File: src/rtl/risc16_mc_control_if.sv
// ---------------------------------------------------------------------------
// risc16_mc_control_if
//   Shared instruction/data memory handshake between the RiSC-16 multi-cycle
//   controller (master) and the memory port (slave).
//   mem_req      request, held until mem_ack
//   mem_we       1 = write, meaningful only with mem_req
//   mem_addr_sel address mux: 0 = PC, 1 = ALUOut
//   mem_ack      request completes this cycle (may coincide with mem_req rise)
//
//   Also provides the ALU funct codes used by the controller.
// ---------------------------------------------------------------------------
`ifndef ALU_FUNCT_LEN
`define ALU_FUNCT_LEN 2
`define ALU_ADD   2'd0
`define ALU_NAND  2'd1
`define ALU_PASSA 2'd2
`define ALU_SUB   2'd3
`endif

interface risc16_mc_control_if;
   logic mem_req;
   logic mem_we;
   logic mem_addr_sel;
   logic mem_ack;

   modport master (output mem_req, mem_we, mem_addr_sel, input mem_ack);
   modport slave  (input mem_req, mem_we, mem_addr_sel, output mem_ack);
endinterface

File: src/rtl/risc16_mc_control.sv
// ---------------------------------------------------------------------------
// risc16_mc_control
//   Multi-cycle control FSM for the RiSC-16 core. Sequences the datapath
//   through FETCH/DECODE/EXEC/MEM/WB, halts on JALR with nonzero imm7, and
//   counts retired instructions.
//
//   clk, reset    clock; synchronous active-high reset
//   opcode        IR[15:13]
//   imm7_nz       IR[6:0] != 0 (selects HALT for JALR)
//   alu_zero      ALU result == 0, resolves BEQ
//   mem           memory handshake (master side)
//   ir_we, mdr_we, pc_we, aluout_we, reg_we   datapath write strobes
//   pc_src        0 = PC+1, 1 = PC+simm7, 2 = regB
//   rf_rd2_sel    0 = rC, 1 = rA
//   alu_src1_sel  0 = regB, 1 = imm10<<6
//   alu_src2_sel  0 = rf port2, 1 = simm7
//   alu_funct     ALU operation
//   wb_sel        0 = ALUOut, 1 = MDR, 2 = PC
//   halted        HALT state reached
//   retired       completed-instruction count (wraps)
// ---------------------------------------------------------------------------
module risc16_mc_control #(
   parameter int CNT_W = 16
) (
   input  logic                      clk,
   input  logic                      reset,
   input  logic [2:0]                opcode,
   input  logic                      imm7_nz,
   input  logic                      alu_zero,
   risc16_mc_control_if.master       mem,
   output logic                      ir_we,
   output logic                      mdr_we,
   output logic                      pc_we,
   output logic [1:0]                pc_src,
   output logic                      rf_rd2_sel,
   output logic                      alu_src1_sel,
   output logic                      alu_src2_sel,
   output logic [`ALU_FUNCT_LEN-1:0] alu_funct,
   output logic                      aluout_we,
   output logic                      reg_we,
   output logic [1:0]                wb_sel,
   output logic                      halted,
   output logic [CNT_W-1:0]          retired
);

   localparam logic [2:0] OP_ADD  = 3'd0;
   localparam logic [2:0] OP_ADDI = 3'd1;
   localparam logic [2:0] OP_NAND = 3'd2;
   localparam logic [2:0] OP_LUI  = 3'd3;
   localparam logic [2:0] OP_SW   = 3'd4;
   localparam logic [2:0] OP_LW   = 3'd5;
   localparam logic [2:0] OP_BEQ  = 3'd6;
   localparam logic [2:0] OP_JALR = 3'd7;

   typedef enum logic [2:0] {
      S_FETCH, S_DECODE, S_EXEC, S_MEM, S_WB, S_HALT
   } state_t;

   state_t state, state_nx;
   logic   retire;

   always_ff @(posedge clk) begin
      if (reset) begin
         state   <= S_FETCH;
         retired <= '0;
      end else begin
         state <= state_nx;
         if (retire) retired <= retired + CNT_W'(1);
      end
   end

   // Outputs stay at their defaults for the whole reset cycle, so a pending
   // memory request is dropped and no partial write can escape.
   always_comb begin
      state_nx         = state;
      mem.mem_req      = 1'b0;
      mem.mem_we       = 1'b0;
      mem.mem_addr_sel = 1'b0;
      ir_we            = 1'b0;
      mdr_we           = 1'b0;
      pc_we            = 1'b0;
      pc_src           = 2'd0;
      rf_rd2_sel       = 1'b0;
      alu_src1_sel     = 1'b0;
      alu_src2_sel     = 1'b0;
      alu_funct        = `ALU_ADD;
      aluout_we        = 1'b0;
      reg_we           = 1'b0;
      wb_sel           = 2'd0;
      if (!reset) begin
         case (state)
            S_FETCH: begin
               mem.mem_req = 1'b1;
               if (mem.mem_ack) begin
                  ir_we    = 1'b1;
                  pc_we    = 1'b1;
                  state_nx = S_DECODE;
               end
            end
            S_DECODE: begin
               rf_rd2_sel = (opcode == OP_SW) || (opcode == OP_BEQ);
               state_nx   = (opcode == OP_JALR && imm7_nz) ? S_HALT : S_EXEC;
            end
            S_EXEC: begin
               rf_rd2_sel = (opcode == OP_SW) || (opcode == OP_BEQ);
               aluout_we  = (opcode != OP_BEQ) && (opcode != OP_JALR);
               state_nx   = S_WB;
               case (opcode)
                  OP_ADD:  ;
                  OP_ADDI: alu_src2_sel = 1'b1;
                  OP_NAND: alu_funct = `ALU_NAND;
                  OP_LUI: begin
                     alu_funct    = `ALU_PASSA;
                     alu_src1_sel = 1'b1;
                  end
                  OP_SW, OP_LW: begin
                     alu_src2_sel = 1'b1;
                     state_nx     = S_MEM;
                  end
                  OP_BEQ: begin
                     alu_funct = `ALU_SUB;
                     if (alu_zero) begin
                        pc_we  = 1'b1;
                        pc_src = 2'd1;
                     end
                     state_nx = S_FETCH;
                  end
                  default: begin
                     // JALR: link write sees the PC before this cycle's update
                     reg_we   = 1'b1;
                     wb_sel   = 2'd2;
                     pc_we    = 1'b1;
                     pc_src   = 2'd2;
                     state_nx = S_FETCH;
                  end
               endcase
            end
            S_MEM: begin
               mem.mem_req      = 1'b1;
               mem.mem_addr_sel = 1'b1;
               mem.mem_we       = (opcode == OP_SW);
               if (mem.mem_ack) begin
                  if (opcode == OP_SW) state_nx = S_FETCH;
                  else begin
                     mdr_we   = 1'b1;
                     state_nx = S_WB;
                  end
               end
            end
            S_WB: begin
               reg_we   = 1'b1;
               wb_sel   = (opcode == OP_LW) ? 2'd1 : 2'd0;
               state_nx = S_FETCH;
            end
            default: ;  // HALT: no strobes, wait for reset
         endcase
      end
   end

   assign retire = !reset && (state_nx == S_FETCH) &&
                   (state == S_EXEC || state == S_MEM || state == S_WB);
   assign halted = (state == S_HALT);

endmodule

File: src/flat_wrapper.sv
// flat-port wrapper written by rule: the top's interface ports become plain ports
module risc16_mc_control_flat 
#(
   parameter int CNT_W = 16
)
  (clk, reset, opcode, imm7_nz, alu_zero, ir_we, mdr_we, pc_we, pc_src, rf_rd2_sel, alu_src1_sel, alu_src2_sel, alu_funct, aluout_we, reg_we, wb_sel, halted, retired, mem_mem_req, mem_mem_we, mem_mem_addr_sel, mem_mem_ack);
  risc16_mc_control_if mem_i ();
  input  logic clk;
  input  logic reset;
  input  logic [2:0] opcode;
  input  logic imm7_nz;
  input  logic alu_zero;
  output logic ir_we;
  output logic mdr_we;
  output logic pc_we;
  output logic [1:0] pc_src;
  output logic rf_rd2_sel;
  output logic alu_src1_sel;
  output logic alu_src2_sel;
  output logic [`ALU_FUNCT_LEN-1:0] alu_funct;
  output logic aluout_we;
  output logic reg_we;
  output logic [1:0] wb_sel;
  output logic halted;
  output logic [CNT_W-1:0] retired;
  output wire logic [$bits(mem_i.mem_req)-1:0] mem_mem_req;
  output wire logic [$bits(mem_i.mem_we)-1:0] mem_mem_we;
  output wire logic [$bits(mem_i.mem_addr_sel)-1:0] mem_mem_addr_sel;
  input wire logic [$bits(mem_i.mem_ack)-1:0] mem_mem_ack;
  assign mem_mem_req = mem_i.mem_req;
  assign mem_mem_we = mem_i.mem_we;
  assign mem_mem_addr_sel = mem_i.mem_addr_sel;
  assign mem_i.mem_ack = mem_mem_ack;
  risc16_mc_control #(.CNT_W(CNT_W)) u_core (.clk(clk), .reset(reset), .opcode(opcode), .imm7_nz(imm7_nz), .alu_zero(alu_zero), .mem(mem_i), .ir_we(ir_we), .mdr_we(mdr_we), .pc_we(pc_we), .pc_src(pc_src), .rf_rd2_sel(rf_rd2_sel), .alu_src1_sel(alu_src1_sel), .alu_src2_sel(alu_src2_sel), .alu_funct(alu_funct), .aluout_we(aluout_we), .reg_we(reg_we), .wb_sel(wb_sel), .halted(halted), .retired(retired));
endmodule
File: config.mk
export PLATFORM = ihp-sg13g2
export DESIGN_NAME = risc16_mc_control_flat
export DESIGN_NICKNAME = d
export VERILOG_FILES = /design/src/rtl/risc16_mc_control_if.sv /design/src/rtl/risc16_mc_control.sv /design/src/flat_wrapper.sv
export SDC_FILE = /design/constraint.sdc
export NUM_CORES = 1
export LEC_CHECK = 0
export BUFFER_PORTS_ARGS = -buffer_cell sg13g2_buf_2
export CORE_UTILIZATION = 30
export DETAILED_ROUTE_END_ITERATION = 10
export GPL_TIMING_DRIVEN = 0
export PLACE_DENSITY = 0.6
export SETUP_SLACK_MARGIN = 0.2
export SYNTH_ARGS = -nofsm -noshare
export SYNTH_HDL_FRONTEND = slang
export SYNTH_SLANG_ARGS = --single-unit
File: constraint.sdc
create_clock -name clk -period 1.54 [get_ports clk]
set_clock_uncertainty 0.05 [all_clocks]
set_input_delay 0.385 -clock clk [delete_from_list [all_inputs] [get_ports clk]]
set_output_delay 0.385 -clock clk [all_outputs]
set_load 0.005 [all_outputs]
==> metrics.md, run 1 <==
| Metric | Value |
|---|---|
| DIE HEIGHT | 126.4 um |
| Metal2 WL | 3563 um |
| Wire per inst | approximately 22 um |
| R2R depth | 11 |
| Clock Sinks | 19 |
| Post-synthesis cell count | 160 |
| Clk buf depth | 2 |
| Syn avg cell area | 15.66 um^2 |
| Hold Crit Depth | 2 |
| H-Tree Depth | 2 |
| Fin crit period | between 1.5 and 2 ns |
| Ant diodes | 0 |
| Metal4 WL | 187 um |
| Setup slack, reg-to-reg | 0.15 ns |
| Detailed Route WL | between 6000 and 7000 um |
| DRT iter0 DRCs | 139 |
| Ratio of final minimum period to clock period | a little over nine tenths |
| Placer congestion estimate | 0.4774 |
| Yosys warns | 1 |
| Fill cells | 440 |
| Final Hold Fails | 0 |
| Total power | 0.001230 W |
| Largest net degree at the start of global routing | 9 |
| P per Cell Area | 286.6 nW/um^2 |
| Prevailing post-synth register cell | dfrbpq_1 |
| Initial Util | approximately a third |
| Synth-to-Final Area Change | 71.25% |
| IO Pins | 42 |
| CP Data Required Time | 1.10 ns |
| CTS Buf Count | 5 |
| Crit-path cells | buf_8 -> nor2_2 -> and2_1 -> nand3_1 -> buf_1 -> o21ai_1 -> buf_2 |
| Final Slew Violations | 0 |
| TritonCTS clock tree | built |
| Die width | between 100 and 150 um |
| IO Port Bufs | 38 |
| Die ar. | 15970 um^2 |
| Sequential area share after synthesis | 37.15% |
| Total core area | 7887 um^2 |
| HP Class | reg -> reg |
| Initial antenna violation count | 0 |
| Max-fanout violation count | 0 |
| Worst slew margin | ~90% |
| Static Leak | 261.3 nW |
| Leading cell types by total area after synthesis | dfrbpq_1 (37%), xnor2_1 (9.3%), nor2_1 (7.5%) |
| Crit end category | output pin |
| CTS Root Buffer Type | buf_4 |
| First drt pass iteration count | 4 |
| CP startpoint kind | register |
| Area leader, netlist | dfrbpq_1 |
| Worst-path clk slew | ~0.04 ns |
| Synth cell types | 32 |
| Final instance area | 4291 um^2 |
| DP Wirelength | just over 4000 um |
| Final Util | 54.41% |
| Number of max-cap violations | 0 |
| GRT Util Overall | 5.516% |
| Grt ovf | 0 |
| Post-Syn Area | 2506 um^2 |
| Tap Cells | 0 |
| Max frequency | 665.1 MHz |
| Tightest Pin Transition | 0.2136 ns |
| Final ANT Viol Nets | 0 |
| Reg-to-Reg Start | u_core.state[1] |
| VDD IR max | ~4.7 mV |
| Share of the synthesized area in the top cell type | 37.15% |
| Worst Hold Launch | u_core.retired[15] |
| Worst setup path class | reg -> out |
| FF-to-FF End | u_core.retired[6] |
| Status | finished, final reports clean |
| Cell Area, Placed | 3112 um^2 |
| Slowest stage delay, CP | 0.19 ns |
| DR vias | 1515 |
| Worst Path Arrival | 1.07 ns |
| Peak fanout along the critical path | 3 |
| Hold_buf cts | 0 |
| #FFs+latches synth | 19 |
| Metal3 wire len | 2719 um |
| Vias per Instance | 5.260 |
| Layout Nets | 297 |
| Worst Hold End | u_core.retired[15] |
| Critical-path top delay cell | dfrbpq_2 |
| Placed Cells incl. Taps | 225 |
| Clock Latency Late Sink | around 0.19 ns |
| Share of layout cells above drive strength 1 | 46.53% |
| Vias in the first global route | roughly 1500 |
| # setup viols final | 0 |
| Non-filler cells in the finished layout | 288 |
| Unrepaired setup endpoints after global routing | yes |
| Residual DRC count | 0 |
| # rows | 23 |
| Global-route wire length before repair | approximately 9800 um |
## synth_stat cells, types with 3 or more instances
cell / count
and2_1: 4
buf_4: 6
buf_8: 3
dfrbpq_1: 19
inv_1: 10
nand2_1: 8
nand2b_1: 4
nand3_1: 7
nand4_1: 6
nor2_1: 26
nor3_1: 8
nor4_1: 8
nor4_2: 8
o21ai_1: 5
xnor2_1: 16
## how the worst max path moves through the flow
stage / from / to / slack, ns / depth (start not counted)
after floorplan: reset / wb_sel[1] / 0.18 / 6
after global placement: opcode[1] / u_core.retired[15] / 0.003 / 9
after detailed placement: opcode[0] / u_core.retired[4] / -0.36 / 10
after CTS: u_core.state[1] / wb_sel[1] / 0.09 / 6
after global routing: u_core.state[1] / pc_src[0] / -0.06 / 6
final: u_core.state[0] / pc_we / 0.04 / 7
## cells in the final DEF, fill, tap and decap left out, types with 6 or more instances in the layout
master / count
buf_16: 14
tiehi: 19
xnor2_1: 16
nand4_1: 6
nor2_2: 10
buf_1: 37
nor4_2: 16
nand3_1: 7
buf_4: 10
buf_2: 54
inv_1: 9
nor3_2: 7
nor2_1: 16
dfrbpq_1: 15
## routing by layer
metal	track usage (%)	up-vias	part of all wire (%)
Metal2	13.82	669	55
Metal1	-	805	-
Metal5	0	-	0
Metal3	8.649	41	42
Metal4	0.2383	0	2.9
## flip-flops by register name (all words and copies together), names as in the netlist
register and flops:
u_core.retired 16, u_core.state 3
## report_power, final
group          internal (W)  total, W  switching (W)
Clock              0.000121  0.000237       0.000115
Sequential         0.000679  0.000684     0.00000514
Combinational      0.000181  0.000309       0.000128
Total              0.000981   0.00123       0.000248
## cell families after synthesis
kind of cell | Yosys count | synth area share (%)
and+or+nand+nor | 91 | 37.29
buffers and inverters | 22 | 11.15
DFF | 19 | 37.15
xor gates and xnor gates | 16 | 9.269
AOI/OAI and AO/OA | 10 | 4.054
muxes | 1 | 0.7965
other | 1 | 0.2896
## through the flow
| stage | hold WS, ns | setup WS, ns | TNS (ns) |
|---|---|---|---|
| floorplan | 0.2560 | 0.1773 | 0 |
| global route | 0.3087 | -0.05589 | -0.1283 |
| CTS | 0.2830 | 0.08773 | 0 |
| detailed placement | 0.2676 | -0.3610 | -4.608 |
| finish | 0.2775 | 0.03654 | 0 |
| global placement | 0.2658 | 0.003373 | 0 |
## cell type report
class	instances	area, um^2	area share, %
clock buffers	5	72.58	1.691
flip-flops and latches	19	938.0	21.86
repair buffers	104	1250	29.13
plain buffers	12	348.4	8.118
inverters	10	61.69	1.438
multi-input cells	118	1477	34.42
tie cells	19	137.9	3.214
clock inverters	1	5.443	0.1268
## timing repair
item | in CTS | in global routing
gates cloned | 0 | 0
pin swaps | 30 | 30
setup buffers | 40 | 17
resized for setup | 54 | 38
hold endpoints to repair | 0 | 0
setup endpoints to repair | 34 | 34
## worst max-delay path, delay by kind of cell (launching register included)
| kind | cells | cell delay (ns) |
|---|---|---|
| flops | 1 | 0.19 |
| simple gates | 3 | 0.31 |
| compound gates | 1 | 0.09 |
| buf+inv | 3 | 0.29 |
(Power assumes the default switching activity.)
==> run 2: changes to the inputs <==
- CORE_UTILIZATION: 30 -> 54
- PLACE_DENSITY: 0.6 -> 0.92
- SKIP_CTS_REPAIR_TIMING: not set -> 1
==> metrics.md, run 2 (synthesized netlist as in run 1, its figures left out) <==
| Metric | Value |
|---|---|
| Tightest Pin Transition | 0.2315 ns (+0.01788 ns) |
| Detailed Route WL | 7006 um (+8.3%) |
| Max reg flops | 16 (unchanged) |
| Initial Util | 57.61% (+26 points) |
| # setup viols final | 0 (unchanged) |
| CP Data Required Time | 1.10 ns (about the same) |
| Biggest regs | u_core.retired x16, u_core.state x3 |
| Layout Nets | 267 (-10%) |
| Unrepaired setup endpoints after global routing | yes |
| HP Class | reg -> reg |
| Max frequency | 656.5 MHz (-1.3%) |
| Share of layout cells above drive strength 1 | 44.19% (-2.3 points) |
| Levels on crit path | 6 (-1) |
| Placed Cells incl. Taps | 225 (unchanged) |
| Metal3 wire len | 2760 um (+1.5%) |
| CTS Buf Count | 5 (unchanged) |
| # rows | 17 (-26%) |
| IO Pins | 42 (unchanged) |
| Final Hold Fails | 0 (unchanged) |
| Crit-path cells | nor2b_2 -> and2_1 -> buf_1 -> nand2_2 -> a21oi_2 -> buf_2 |
| Vias per Instance | 6.174 (+17%) |
| Largest net degree at the start of global routing | 9 (unchanged) |
| P per Cell Area | 299.4 nW/um^2 (+4.5%) |
| CP top delay family | simple AND/OR/NAND/NOR gates |
| Residual DRC count | 0 (unchanged) |
| Metal2 WL | 3791 um (+6.4%) |
| Critical-path top delay cell | dfrbpq_2 |
| Final Slew Violations | 0 (unchanged) |
| Total core area | 4349 um^2 (-45%) |
| DRT iter0 DRCs | 211 (+52%) |
| CP startpoint kind | register |
| Initial antenna violation count | 0 (unchanged) |
| Final ANT Viol Nets | 0 (unchanged) |
| DP Wirelength | 3995 um (-3.7%) |
| Worst Path Arrival | 1.09 ns (+0.02 ns) |
| Ratio of final minimum period to clock period | 98.92% (+1.3 points) |
| Synth-to-Final Area Change | 51.41% |
| Worst setup path class | reg -> out |
| CTS Root Buffer Type | buf_2 |
| Setup slack, reg-to-reg | 0.08 ns (-0.07 ns) |
| Vias in the first global route | 1298 (-16%) |
| First drt pass iteration count | 4 (unchanged) |
| Peak fanout along the critical path | 4 (+1) |
| Cell Area, Placed | 3112 um^2 (unchanged) |
| IO Port Bufs | 38 (unchanged) |
| Die ar. | 10630 um^2 (-33%) |
| Wire per inst | 27.16 um (+21%) |
| Slowest stage delay, CP | 0.22 ns (+0.03 ns) |
| Number of max-cap violations | 0 (unchanged) |
| Global-route wire length before repair | 7876 um (-20%) |
| Worst hold slack | 0.2819 ns (+0.004356 ns) |
| Crit end category | output pin |
| Fin crit period | 1.523 ns (+0.01986 ns) |
| Commonest non-fill, non-tap cell in the layout | buf_2 |
| Ant diodes | 0 (unchanged) |
| Clock Latency Late Sink | 0.21 ns (+0.02 ns) |
| VDD IR max | 4.103 mV (-13%) |
| Tap Cells | 0 (unchanged) |
| DR vias | 1593 (+5.1%) |
| Most frequent cells in the layout | buf_2 (46), buf_1 (20), nor2_1 (19), tiehi (19) |
| Max-fanout violation count | 0 (unchanged) |
| Clock Sinks | 19 (unchanged) |
| Grt ovf | 0 (unchanged) |
| Non-filler cells in the finished layout | 258 (-10%) |
| Worst slew margin | 90.77% (-0.71 points) |
| R2R depth | 10 (-1) |
| Clk buf depth | 2 (unchanged) |
| Status | finished, final reports clean |
| Static Leak | 73.61 nW (-72%) |
| GRT Util Overall | 6.650% (+1.1 points) |
| Worst-path clk slew | 0.07 ns (+0.03 ns) |
| Die width | 103.1 um (-18%) |
| Final instance area | 3794 um^2 (-12%) |
| H-Tree Depth | 2 (unchanged) |
| DIE HEIGHT | 103.1 um (-18%) |
| Hold Crit Depth | 2 (unchanged) |
| Placer congestion estimate | 0.4903 (+2.7%) |
| Buf+Inv Stages, Crit Path | 2 (-1) |
| Fill cells | 129 (-71%) |
| Metal4 WL | 455 um (+140%) |
| Most flop-heavy register | u_core.retired |
| TritonCTS clock tree | built |
## run 2: cell count changes in the layout (fill, tap and decap cells not counted), sizes merged
| cell | before | now |
|---|---|---|
| buf | 120 | 90 |
## run 2: where the power goes
part | switching, W | total, W | internal [W]
clock | 0.000113 | 0.000180 | 0.0000666
sequential | 0.00000656 | 0.000681 | 0.000674
combinational | 0.000125 | 0.000275 | 0.000150
## run 2: routing by layer
| metal | vias up | track usage, % | part of all wire, % |
|---|---|---|---|
| Metal3 | 100 | 9.677 | 39 |
| Metal5 | - | 0 | 0 |
| Metal2 | 754 | 18.05 | 54 |
| Metal4 | 0 | 0 | 6.5 |
| Metal1 | 739 | - | - |
## run 2: final timing paths
path,from,to
setup / recovery,u_core.state[1],alu_funct[1]
hold / removal,u_core.retired[15],u_core.retired[15]
setup reg to reg,u_core.state[1],u_core.retired[2]
hold reg to reg,u_core.retired[15],u_core.retired[15]
## run 2: per-stage QoR
stage	util (%)	setup WS (ns)	setup TNS (ns)	total power, W
after global routing	87.23	-0.04917	-0.3572	0.001174
after CTS	72.72	-0.1870	-2.029	0.001021
after global placement	70.05	0.02347	0	0.0008450
after floorplan	-	0.1773	0	0.0008112
final	87.23	0.01668	0	0.001136
after detailed placement	71.55	-0.3086	-4.032	0.0008553
## run 2: worst register-to-register path, stage by stage (launching register included)
cell      delay, ns
dfrbpq_2       0.22
nor2b_2        0.14
buf_1          0.09
nand3b_1       0.14
o21ai_1        0.16
buf_4          0.17
buf_16         0.09
buf_16         0.07
nor4_2         0.04
xnor2_1        0.10
nor2_1         0.06
## run 2: area by class of cell
class	instances	area (um^2)	area share (%)
Buffer	12	274.0	7.221
Clock buffer	5	45.36	1.196
Clock inverter	1	5.443	0.1435
Inverter	10	59.88	1.578
Multi-Input combinational cell	118	1448	38.16
Sequential cell	19	936.2	24.68
Tie cell	19	137.9	3.635
Timing Repair Buffer	74	887.2	23.39
==> run 3: changes to the inputs <==
==> constraint.sdc (replaced) <==
create_clock -name clk -period 1.7 [get_ports clk]
set_clock_uncertainty 0.05 [all_clocks]
set_input_delay 0.17 -clock clk [delete_from_list [all_inputs] [get_ports clk]]
set_output_delay 0.17 -clock clk [all_outputs]
set_load 0.005 [all_outputs]
==> metrics.md, run 3 (synthesized netlist as in run 1, its figures left out) <==
| Metric | Value |
|---|---|
| Placer congestion estimate | 0.4902 (about the same) |
| Net load switching power | 0.0001913 W (-22%) |
| # setup viols final | 0 (unchanged) |
| Crit-path cells | buf_8 -> buf_4 -> nor2_2 -> and2_1 -> nand3_1 -> nor2_1 -> buf_1 -> buf_2 |
| CP top delay family | simple AND/OR/NAND/NOR gates |
| Dpl ws | 0.02244 ns (+0.3310 ns) |
| P per Cell Area | 291.5 nW/um^2 (-2.7%) |
| H-Tree Depth | 2 (unchanged) |
| Peak fanout along the critical path | 8 (+4) |
| Reg power frac | 65.4% (+5.5 points) |
| CTS Buf Count | 5 (unchanged) |
| Worst Setup SP | u_core.state[0] |
| Vias in the first global route | 1300 (+0.15%) |
| Setup ws final | 0.2888 ns (+0.2721 ns) |
| Sw frac | 20.28% (-1.2 points) |
| Worst Hold End | u_core.state[1] |
| Initial Util | 57.61% (unchanged) |
| Fin crit period | around 1.4 ns |
| Cell Area, Placed | 3046 um^2 (-2.1%) |
| Largest net degree at the start of global routing | 9 (unchanged) |
| Ratio of final minimum period to clock period | 83.01% |
| Wire per inst | 21.88 um (-19%) |
| Worst setup path class | reg -> out |
| DIE HEIGHT | 103.1 um (unchanged) |
| Power Internal | 0.0007520 W (-16%) |
| GRT Util Overall | 6.865% (+0.22 points) |
| DRT iter0 DRCs | 120 (-43%) |
| IO Pins | 42 (unchanged) |
| Critical-path top delay cell | dfrbpq_1 |
| Setup_tns | 0 ns (unchanged) |
| Worst Path Arrival | 1.19 ns (+0.10 ns) |
| First drt pass iteration count | 4 (unchanged) |
| Hold Crit Depth | 3 (+1) |
| Clock share of power | 17.0% (+1.2 points) |
| Total core area | 4349 um^2 (unchanged) |
| Detailed Route WL | 5274 um (-25%) |
| Tap Cells | 0 (unchanged) |
| Worst-path clk slew | 0.07 ns (about the same) |
| Reg-to-Reg Start | u_core.state[0] |
| Final Hold Fails | 0 (unchanged) |
| Tightest Pin Transition | 0.2194 ns (-0.01212 ns) |
| Crit end category | output pin |
| IO Port Bufs | 38 (unchanged) |
| Commonest non-fill, non-tap cell in the layout | buf_2 |
| CP Data Required Time | 1.48 ns (+0.38 ns) |
| HP Class | in -> reg |
| Max reg flops | 16 (unchanged) |
| Slowest stage delay, CP | 0.19 ns (-0.03 ns) |
| Most flop-heavy register | u_core.retired |
| Grt ovf | 0 (unchanged) |
| DR vias | 1350 (-15%) |
| R2R depth | 11 (+1) |
| Worst hold slack | 0.2153 ns (-0.06657 ns) |
| CP startpoint kind | register |
| # rows | 17 (unchanged) |
| Biggest regs | u_core.retired x16, u_core.state x3 |
| Buf+Inv Stages, Crit Path | 4 (+2) |
| Vias per Instance | 5.602 (-9.3%) |
| Total power | 0.0009435 W (-17%) |
| Die width | 103.1 um (unchanged) |
| Max-fanout violation count | 0 (unchanged) |
| Unrepaired setup endpoints after global routing | no |
| Max frequency | 708.6 MHz |
| Layout Nets | 250 (-6.4%) |
| Clock Latency Late Sink | 0.20 ns (about the same) |
| Worst slew margin | 91.25% (+0.48 points) |
| Combinational fraction of design power | 17.6% (-6.6 points) |
| Clock Sinks | 19 (unchanged) |
| Number of max-cap violations | 0 (unchanged) |
| Worst Hold Launch | mem_mem_ack |
| CTS Root Buffer Type | buf_2 |
| Setup slack, reg-to-reg | 0.29 ns (+0.21 ns) |
| Final instance area | 3237 um^2 (-15%) |
| DP Wirelength | 4066 um (+1.8%) |
| TritonCTS clock tree | built |
| Status | finished, final reports clean |
| VDD IR max | 2.869 mV (-30%) |
| Share of layout cells above drive strength 1 | 33.61% (-11 points) |
| Synth-to-Final Area Change | 29.18% |
| Final ANT Viol Nets | 0 (unchanged) |
| Global-route wire length before repair | 8157 um (+3.6%) |
| Final Slew Violations | 0 (unchanged) |
| Initial antenna violation count | 0 (unchanged) |
| Residual DRC count | 0 (unchanged) |
| Ant diodes | 0 (unchanged) |
| Die ar. | 10630 um^2 (unchanged) |
| Most frequent cells in the layout | buf_2 (46), nor2_1 (25), tiehi (19) |
| FF-to-FF End | u_core.retired[12] |
| Clk buf depth | 2 (unchanged) |
| Static Leak | 87.47 nW (+19%) |
==> run 3: cell type report <==
type                    instances  area, um^2
clock buffers                   5       45.36
clock inverters                 1       5.443
repair buffers                 57       518.9
tie cells                      19       137.9
flip-flops and latches         19       934.4
multi-input cells             118        1314
inverters                      10       56.25
fillers                       204        1112
plain buffers                  12       225.0
==> run 3: worst reg2reg max path: cells and delay by family, from the launching register on <==
| kind | cells | stage delay [ns] |
|---|---|---|
| multiplexers | 1 | 0.16 |
| flip-flops | 1 | 0.19 |
| AND/OR/NAND/NOR | 2 | 0.21 |
| buffers and inverters | 6 | 0.48 |
| AO/OA/AOI/OAI | 1 | 0.07 |
| XOR/XNOR | 1 | 0.13 |
==> run 3: how the worst max path moves through the flow <==
| stage | to | slack (ns) | depth (start not counted) |
|---|---|---|---|
| 2_1_floorplan | u_core.retired[15] | 0.48 | 6 |
| 3_3_place_gp | u_core.retired[15] | 0.34 | 8 |
| 3_5_place_dp | u_core.retired[5] | 0.02 | 9 |
| 4_1_cts | u_core.retired[5] | -0.008 | 9 |
| 5_1_grt | u_core.retired[4] | 0.19 | 10 |
| 6_report | wb_sel[1] | 0.29 | 8 |
==> run 3: power groups by stage <==
stage | clock (W) | sequential (W) | combinational, W
finish | 0.000161 | 0.000617 | 0.000166
global route | 0.000182 | 0.000616 | 0.000179
CTS | 0.000162 | 0.000616 | 0.000142
detailed placement | 0 | 0.000627 | 0.000141
global placement | 0 | 0.000627 | 0.000132
floorplan | 0 | 0.000626 | 0.000103
==> run 3: metal layers <==
| layer | vias to the layer above | part of all wire, % | wire length, um | track usage (%) |
|---|---|---|---|---|
| Metal5 | - | 0 | 0 | 0 |
| Metal4 | 0 | 4.5 | 235 | 0 |
| Metal1 | 701 | - | - | - |
| Metal3 | 44 | 37 | 1936 | 9.372 |
| Metal2 | 605 | 59 | 3102 | 19.48 |
==> run 3: per-stage QoR <==
stage	std cells	utilization [%]
4_1_cts	231	71.21
5_1_grt	241	74.43
6_report	241	74.43
3_5_place_dp	225	70.05
2_1_floorplan	178	-
3_3_place_gp	216	68.54
